--- src/rtl/fsm_010_arbiter_if.sv ---
// Request/grant bundle and detection outputs for the time-shared 010 detector.
// master = requesters side, slave = arbiter side.
interface fsm_010_arbiter_if #(
    parameter int NUM_CH = 4,
    parameter int CNT_W  = 10
);
    localparam int CH_W = (NUM_CH > 1) ? $clog2(NUM_CH) : 1;

    logic [NUM_CH-1:0] req;
    logic [NUM_CH-1:0] x_in;
    logic [NUM_CH-1:0] gnt;
    logic              y;
    logic [CH_W-1:0]   y_ch;
    logic [CNT_W-1:0]  users_count;

    modport master (
        output req, x_in,
        input  gnt, y, y_ch, users_count
    );

    modport slave (
        input  req, x_in,
        output gnt, y, y_ch, users_count
    );
endinterface

--- src/rtl/fsm_010_arbiter.sv ---
// Round-robin shares one 010 detector across NUM_CH channels; y/y_ch/users_count update at the consuming edge.
// Ungranted requesters hold x_in until gnt (gnt is their backpressure); define USERS_SAT_EN to saturate users_count.
module fsm_010_arbiter #(
    parameter int NUM_CH = 4,
    parameter int CNT_W  = 10
) (
    input  logic                clk,
    input  logic                rst,
    fsm_010_arbiter_if.slave    bus
);
    localparam int CH_W = (NUM_CH > 1) ? $clog2(NUM_CH) : 1;

    typedef enum logic [1:0] {
        IDLE = 2'd0,
        S0   = 2'd1,
        S01  = 2'd2
    } state_t;

    state_t            ch_state [NUM_CH];
    logic [CH_W-1:0]   rr_ptr;
    logic              y_q;
    logic [CH_W-1:0]   y_ch_q;
    logic [CNT_W-1:0]  cnt_q;

    logic [NUM_CH-1:0] gnt_vec;
    logic [CH_W-1:0]   gnt_idx;
    logic              gnt_any;
    logic              x_sel;
    logic              detect;
    logic [CH_W-1:0]   rr_next;
    logic [CNT_W-1:0]  cnt_next;

    function automatic state_t next_state(input state_t s, input logic x);
        case (s)
            IDLE:    return x ? IDLE : S0;
            S0:      return x ? S01  : S0;
            S01:     return x ? IDLE : S0;
            default: return IDLE;
        endcase
    endfunction

    // Cyclic search starting at rr_ptr; nothing is granted while in reset.
    always_comb begin
        int idx;
        idx     = 0;
        gnt_vec = '0;
        gnt_idx = '0;
        gnt_any = 1'b0;
        if (!rst) begin
            for (int i = 0; i < NUM_CH; i++) begin
                idx = (int'(rr_ptr) + i) % NUM_CH;
                if (!gnt_any && bus.req[idx]) begin
                    gnt_any      = 1'b1;
                    gnt_idx      = CH_W'(idx);
                    gnt_vec[idx] = 1'b1;
                end
            end
        end
    end

    always_comb begin
        x_sel   = bus.x_in[gnt_idx];
        detect  = gnt_any && (ch_state[gnt_idx] == S01) && !x_sel;
        rr_next = (int'(gnt_idx) == NUM_CH - 1) ? '0 : gnt_idx + 1'b1;
`ifdef USERS_SAT_EN
        cnt_next = (cnt_q == '1) ? cnt_q : cnt_q + 1'b1;
`else
        cnt_next = cnt_q + 1'b1;
`endif
    end

    // Only the granted channel's context advances; all others hold indefinitely.
    always_ff @(posedge clk) begin
        if (rst) begin
            for (int i = 0; i < NUM_CH; i++) begin
                ch_state[i] <= IDLE;
            end
            rr_ptr <= '0;
            y_q    <= 1'b0;
            y_ch_q <= '0;
            cnt_q  <= '0;
        end else begin
            y_q <= 1'b0;
            if (gnt_any) begin
                ch_state[gnt_idx] <= next_state(ch_state[gnt_idx], x_sel);
                rr_ptr            <= rr_next;
                if (detect) begin
                    y_q    <= 1'b1;
                    y_ch_q <= gnt_idx;
                    cnt_q  <= cnt_next;
                end
            end
        end
    end

    assign bus.gnt         = gnt_vec;
    assign bus.y           = y_q;
    assign bus.y_ch        = y_ch_q;
    assign bus.users_count = cnt_q;
endmodule

--- src/flat_wrapper.sv ---
// flat-port wrapper written by rule: the top's interface ports become plain ports
module fsm_010_arbiter_flat 
#(
    parameter int NUM_CH = 4,
    parameter int CNT_W  = 10
)
  (clk, rst, bus_req, bus_x_in, bus_gnt, bus_y, bus_y_ch, bus_users_count);
  fsm_010_arbiter_if #(.NUM_CH(NUM_CH), .CNT_W(CNT_W)) bus_i ();
  input  logic clk;
  input  logic rst;
  input wire logic [$bits(bus_i.req)-1:0] bus_req;
  input wire logic [$bits(bus_i.x_in)-1:0] bus_x_in;
  output wire logic [$bits(bus_i.gnt)-1:0] bus_gnt;
  output wire logic [$bits(bus_i.y)-1:0] bus_y;
  output wire logic [$bits(bus_i.y_ch)-1:0] bus_y_ch;
  output wire logic [$bits(bus_i.users_count)-1:0] bus_users_count;
  assign bus_i.req = bus_req;
  assign bus_i.x_in = bus_x_in;
  assign bus_gnt = bus_i.gnt;
  assign bus_y = bus_i.y;
  assign bus_y_ch = bus_i.y_ch;
  assign bus_users_count = bus_i.users_count;
  fsm_010_arbiter #(.NUM_CH(NUM_CH), .CNT_W(CNT_W)) u_core (.clk(clk), .rst(rst), .bus(bus_i));
endmodule
--- config.mk ---
export PLATFORM = ihp-sg13g2
export DESIGN_NAME = fsm_010_arbiter_flat
export DESIGN_NICKNAME = d
export VERILOG_FILES = /design/src/rtl/fsm_010_arbiter_if.sv /design/src/rtl/fsm_010_arbiter.sv /design/src/flat_wrapper.sv
export SDC_FILE = /design/constraint.sdc
export NUM_CORES = 1
export LEC_CHECK = 0
export BUFFER_PORTS_ARGS = -buffer_cell sg13g2_buf_4
export CORE_MARGIN = 22
export CORE_UTILIZATION = 50
export DETAILED_ROUTE_END_ITERATION = 7
export PLACE_DENSITY = 0.85
export SETUP_SLACK_MARGIN = 0.1
export SLEW_MARGIN = 30
export SYNTH_ARGS = -nofsm -noshare
export SYNTH_HDL_FRONTEND = slang
export SYNTH_SLANG_ARGS = --single-unit
--- constraint.sdc ---
create_clock -name clk -period 4.4 [get_ports clk]
set_input_delay 0.88 -clock clk [delete_from_list [all_inputs] [get_ports clk]]
set_output_delay 0.88 -clock clk [all_outputs]
set_load 0.02 [all_outputs]
==> impl_metrics.yaml, run 1 <==
timing:
  drv_fanout: 0
  timing.fmax_mhz: 356.2
  hold_viol: 0
  min_period_ns: 2.807
  rsz0062_at_grt: "no"
  setup_violations: 0
  worst_slew_pin_slew_ns: 0.5498
  setup_tns_ns: 0
  drv_slew: 0
  fin_ws_ns: 1.593
  skew_ns: 0.004269
  period_share_pct: 63.80
  slew_headroom_pct: 78.07
synthesis:
  synth_top_flop_cell: "dfrbpq_1"
  postSynthAreaPerCell_sq_um: 15.75
  yosysWarningCount: 1
  ys_seq_elements: 23
  netlist_area_sq_um: 2725
  ys_types: 29
  syn_inst: 173
  yosys.area.top_type: "dfrbpq_1"
  netlist.area_leader.share_pct: 41.35
  yosysSeqAreaShare_pct: 41.35
  synthTopCellsByArea: "dfrbpq_1, mux2_1, nor2_1"
finish:
  layoutNonFillerInstCount: 228
  antenna_cells: 0
  drive_gt1_share_pct: 15.35
  mostFrequentLayoutCells: "buf_4, nor2_1, dfrbpq_1, tiehi"
  layout_commonest_cell: "buf_4"
  syn2layout_area_growth_pct: 21.77
  stdcell_area_sq_um: 3319
  nets: 239
clocking:
  clock-sinks: 23
  insertion_delay_ns: 0.19
  path_clk_slew_ns: 0.05
  numCtsBuffers: 5
  clockBufferDepth: 2
  ctsHoldBuffers: 0
  cts-htree-levels: 2
  cts_resized: 0
  postCtsSetupRepairBufs: 0
  cts_tree: "done"
  cts_root_buf: "buf_4"
detailed_routing:
  ant_nets: 0
  drc: 0
  routedWlPerCell_microns: 20.71
  wl_microns: 4721
  dr.pass1.iters: 4
  drt_iter0_markers: 55
  dr_total_vias: 1301
  viasPerCell: 5.706
global_routing:
  grt.overflow.total: 0
  grtUsageTotal_pct: 5.131
  antenna_found_initial: 0
  grt_max_degree: 9
  grt_pass1_vias: 1311
  grt_pass1_wl_microns: 7862
place:
  gp_congestion: 0.5077
  io_buffers: 26
  dp_cells: 222
  hpwlAfterDp_microns: 3838
  dpl_cell_area_sq_um: 3241
  dp_slack_ns: 1.591
die:
  die_w_microns: 117.8
  start_util_pct: 51.67
  rows: 19
  tap_cells: 0
  coreArea_sq_um: 5274
  dieArea_sq_um: 13880
  die_y_microns: 117.8
  io_pins: 27
setup_path:
  crit_end: "bus_gnt[3]"
  cpMostUsedCell: "buf_4"
  reg2regPathDepth: 8
  r2r-start: "u_core.rr_ptr[1]"
  arrival_ns: 1.93
  slowest_stage: "a221oi_1"
  r2r_slack_ns: 2.46
  rr_endpoint: "u_core.bus.users_count[5]"
  crit_type: "input port to output pin"
  required_ns: 3.52
  cp-startpoint: "bus_req[1]"
  max_stage_delay_ns: 0.46
  path_cells: "buf_4 -> nor2b_1 -> a21oi_1 -> a221oi_1 -> and2_1 -> buf_4"
  crit_path_start_kind: "input port"
  worstPathMaxFanout: 7
  end_kind: "output pin"
power:
  seqPwrFrac_pct: 67.7
  internal-power_uw: 360.0
  p_sw_share_pct: 17.37
  p_total_uw: 435.9
  p_switching_uw: 75.71
  powerDensity_nw_per_um2: 131.3
  power_frac_comb_pct: 12.5
  pwr-share-clk_pct: 19.8
  peakVddDrop_mv: 0.8926
  leakagePower_uw: 0.1347
run:
  maxCapViolCount: 0
status:
  status: "finished, final reports clean"
min_path:
  hold_class: "flip-flop to flip-flop"
==> cell type report <==
type,count,area (sq um)
fill,287,1956
timing repair buffer,34,435.5
clock inverter,1,5.443
sequential,23,1127
multi-input combinational,127,1424
tie,23,166.9
inverter,15,87.09
clock buffer,5,72.58
==> critical path: cells and delay by family <==
| family | cells | cell delay, ns |
|---|---|---|
| AO/OA/AOI/OAI | 2 | 0.54 |
| AND/OR/NAND/NOR | 2 | 0.31 |
| buffers and inverters | 2 | 0.19 |
==> synthesized netlist by cell type (all sizes together) (4+ instances only) <==
master  instances
nand2b          4
mux4            4
nor2b          14
mux2           16
o21ai           6
nand2           5
nor2           24
nor3           11
a21oi          13
nand3           8
inv            15
dfrbpq         23
buf             6
or2             4
==> metal layers <==
metal | routed length [microns] | global-route usage [%] | vias up | part of all wire (%)
Metal1 | - | - | 709 | -
Metal2 | 2424 | 12.86 | 549 | 51
Metal3 | 2053 | 8.082 | 43 | 43
Metal4 | 243 | 0.2069 | 0 | 5.1
Metal5 | 0 | 0 | - | 0
==> how the worst min path moves through the flow <==
stage                                from                     to  slack [ns]  cells past startpoint
floorplan           u_core.ch_state[1][0]  u_core.ch_state[1][0]        0.30                      2
global placement       u_core.bus.y_ch[1]     u_core.bus.y_ch[1]        0.30                      2
detailed placement     u_core.bus.y_ch[0]     u_core.bus.y_ch[0]        0.31                      2
CTS                    u_core.bus.y_ch[0]     u_core.bus.y_ch[0]        0.32                      2
global route           u_core.bus.y_ch[1]     u_core.bus.y_ch[1]        0.35                      2
finish                 u_core.bus.y_ch[0]     u_core.bus.y_ch[0]        0.32                      2
==> flip-flops by register name, summed over array words and instances, names as in the netlist <==
signal,count
u_core.bus.y_ch,2
u_core.bus.y,1
u_core.rr_ptr,2
u_core.ch_state,8
u_core.bus.users_count,10
==> per-stage QoR <==
step,hold slack [ns],util (%)
after floorplan,0.2992,-
after global placement,0.2996,61.44
after detailed placement,0.3054,61.44
after CTS,0.3191,62.92
after global routing,0.3502,62.92
final,0.3212,62.92
==> logic make-up after synthesis <==
| logic type | count (synthesis) | synth area share (%) |
|---|---|---|
| compound gates | 27 | 10.12 |
| mux | 20 | 16.31 |
| other cells | 1 | 0.2663 |
| simple gates | 80 | 25.83 |
| flops | 23 | 41.35 |
| buf+inv | 22 | 6.125 |
==> power groups by stage <==
stage | logic, uW | clock network (uW) | registers [uW]
floorplan | 40.3 | 0 | 297
global placement | 53.3 | 0 | 298
detailed placement | 54.3 | 0 | 298
CTS | 54.4 | 90.7 | 295
global route | 59.7 | 99.2 | 295
finish | 54.5 | 86.5 | 295
Power figures use the tool's default switching activity.
==> run 2, diff against run 1 <==
--- a/config.mk
+++ b/config.mk
@@ -5,11 +5,12 @@
 export SDC_FILE = /design/constraint.sdc
 export NUM_CORES = 1
 export LEC_CHECK = 0
+export ABC_AREA = 1
 export BUFFER_PORTS_ARGS = -buffer_cell sg13g2_buf_4
 export CORE_MARGIN = 22
 export CORE_UTILIZATION = 50
 export DETAILED_ROUTE_END_ITERATION = 7
-export PLACE_DENSITY = 0.85
+export PLACE_DENSITY = 0.83
 export SETUP_SLACK_MARGIN = 0.1
 export SLEW_MARGIN = 30
 export SYNTH_ARGS = -nofsm -noshare
==> constraint.sdc (replaced) <==
create_clock -name clk -period 2.7 [get_ports clk]
set_input_delay 0.54 -clock clk [delete_from_list [all_inputs] [get_ports clk]]
set_output_delay 0.54 -clock clk [all_outputs]
set_load 0.02 [all_outputs]
==> run 2 against run 1 <==
  * Area after synthesis up 23%
  * Hold slack worse by 0.020 ns
  * Combinational power rose to 15 times the previous value
  * Via count up 27%
  * Design area up 14%
  * Highest routed layer unchanged
  * Cell count up 37%
  * Register-to-register slack worse by 2.0 ns
==> impl_metrics.yaml, run 2 <==
synthesis:
  netlist_area_sq_um: 3338
  ys_top_cells_by_count: "nand2_1, nand3_1, nor2_2"
  synth_most_common_cell: "nand2_1"
  synth_top_flop_cell: "dfrbpq_1"
  yosysSeqAreaShare_pct: 33.75
  ys_types: 29
  netlist.area_leader.share_pct: 33.75
  postSynthAreaPerCell_sq_um: 12.99
  synthTopCellsByArea: "dfrbpq_1, nand2_1, nand3_1"
  syn_inst: 257
  yosysWarningCount: 1
  ys_seq_elements: 23
  yosys.area.top_type: "dfrbpq_1"
timing:
  setup_violations: 0
  fin_ws_ns: 0.4502
  worst_slew_pin_slew_ns: 0.2823
  drv_fanout: 0
  drv_slew: 0
  rsz0062_at_grt: "no"
  slew_headroom_pct: 88.74
  timing.fmax_mhz: 444.5
  min_period_ns: 2.250
  hold_viol: 0
  skew_ns: 0.002937
  setup_tns_ns: 0
  period_share_pct: 83.33
place:
  io_buffers: 26
  dp_slack_ns: 0.3466
  gp_congestion: 0.4802
  hpwlAfterDp_microns: 4643
finish:
  drive_gt1_share_pct: 25.32
  n_fill_cell: 382
  fin_util_pct: 58.66
  mostFrequentLayoutCells: "nand2_1, nand3_1, buf_4"
  nets: 323
  largest_reg_flops: 10
  antenna_cells: 0
  syn2layout_area_growth_pct: 13.80
  layout_commonest_cell: "nand2_1"
setup_path:
  path_cells: "buf_1 -> nand2_2 -> inv_2 -> nor2_2 -> nand2_2 -> nand2_2 -> nand2_2 -> nand3_1 -> nand2_2 -> nand2b_2 -> nand3_1 -> nand2_2 -> nor2_2 -> buf_1 -> buf_1 -> nand3_1 -> nand2_1 -> nor2_2"
  crit_path_start_kind: "flip-flop"
  reg2regPathDepth: 18
  max_stage_delay_ns: 0.26
  arrival_ns: 2.33
  cpMostUsedCell: "nand2_2"
  crit_type: "flip-flop to flip-flop"
  end_kind: "flip-flop"
  worstPathMaxFanout: 8
  required_ns: 2.78
  slowest_stage: "dfrbpq_1"
status:
  status: "finished, final reports clean"
global_routing:
  grt_pass1_wl_microns: 9676
  grtUsageTotal_pct: 5.213
  antenna_found_initial: 0
  grt.overflow.total: 0
  grt_max_degree: 9
  grt_pass1_vias: 1692
power:
  powerDensity_nw_per_um2: 414.6
  peakVddDrop_mv: 5.261
  leakagePower_uw: 0.1834
min_path:
  holdPathStages: 2
  hold_class: "flip-flop to flip-flop"
detailed_routing:
  drt_iter0_markers: 102
  wl_microns: 5534
  viasPerCell: 5.288
  routedWlPerCell_microns: 17.74
  dr_total_vias: 1650
  dr.pass1.iters: 4
  drc: 0
  ant_nets: 0
clocking:
  ctsHoldBuffers: 0
  numCtsBuffers: 5
  cts_resized: 0
  cts-htree-levels: 2
  postCtsSetupRepairBufs: 0
  cts_root_buf: "buf_4"
  insertion_delay_ns: 0.19
  path_clk_slew_ns: 0.04
  clockBufferDepth: 2
  clock-sinks: 23
  cts_tree: "done"
die:
  coreArea_sq_um: 6477
  die_w_microns: 125.7
  rows: 21
  die_y_microns: 125.7
  start_util_pct: 51.54
  io_pins: 27
  dieArea_sq_um: 15800
  tap_cells: 0
run:
  maxCapViolCount: 0
==> run 2: cell count changes after synthesis, moves of 6 or more <==
| cell | previous run | this run |
|---|---|---|
| a21oi_1 | 13 | 2 |
| nand2_1 | 5 | 60 |
| nand3_1 | 8 | 38 |
| nand2_2 | 0 | 13 |
| nor2b_1 | 13 | 1 |
| nor2_2 | 0 | 28 |
| xnor2_1 | 0 | 10 |
| mux2_1 | 15 | 0 |
| nor3_1 | 10 | 4 |
==> run 2: worst paths after layout <==
path	start	to	slack, ns
worst max-delay path	u_core.rr_ptr[0]	u_core.bus.users_count[2]	0.45
worst min register to register	u_core.ch_state[2][0]	u_core.ch_state[2][0]	0.30
worst min-delay path	u_core.ch_state[2][0]	u_core.ch_state[2][0]	0.30
worst max register to register	u_core.rr_ptr[0]	u_core.bus.users_count[2]	0.45
==> run 2: stage by stage <==
step / total power [uW] / area [sq um] / std cells / hold WS, ns
floorplan: 1327 / 3498 / 279 / 0.2682
global placement: 1427 / 3721 / 306 / 0.2866
detailed placement: 1435 / 3721 / 306 / 0.2919
CTS: 1577 / 3799 / 312 / 0.3037
global route: 1701 / 3799 / 312 / 0.3151
finish: 1575 / 3799 / 312 / 0.3009
==> run 2: routing by layer <==
layer	routed length [microns]	global-route usage, %	vias to the layer above
Metal5	0	0	-
Metal4	123	0	0
Metal3	2292	7.408	30
Metal2	3118	14.35	704
Metal1	-	-	916
==> run 2: kinds of logic (layout without fill, tap and decap cells) <==
kind of cell	after synthesis	count (layout)	synth area share (%)
xor+xnor	10	10	4.348
simple gates	182	182	47.66
other cells	1	23	0.2174
compound gates	10	10	3.205
flops	23	23	33.75
buf+inv	31	64	10.82
==> run 2: area by class of cell <==
class	instances	area [sq um]	area share (%)
clock buffer	5	72.58	1.910
clock inverter	1	5.443	0.1433
inverter	22	134.3	3.534
multi-input combinational	202	1843	48.52
sequential	23	1127	29.66
tie	23	166.9	4.394
timing repair buffer	36	450.0	11.84
==> run 2: report_power, final <==
part	internal [uW]	switching (uW)	total (uW)
sequential	575	51.9	626
combinational	297	510	806
clock	69.4	72.8	142
==> run 2: worst max-delay path: cells and delay by family, from the launching register on <==
| family | cells | cell delay (ns) |
|---|---|---|
| flip-flops | 1 | 0.26 |
| AND/OR/NAND/NOR | 14 | 1.29 |
| buffers and inverters | 4 | 0.61 |
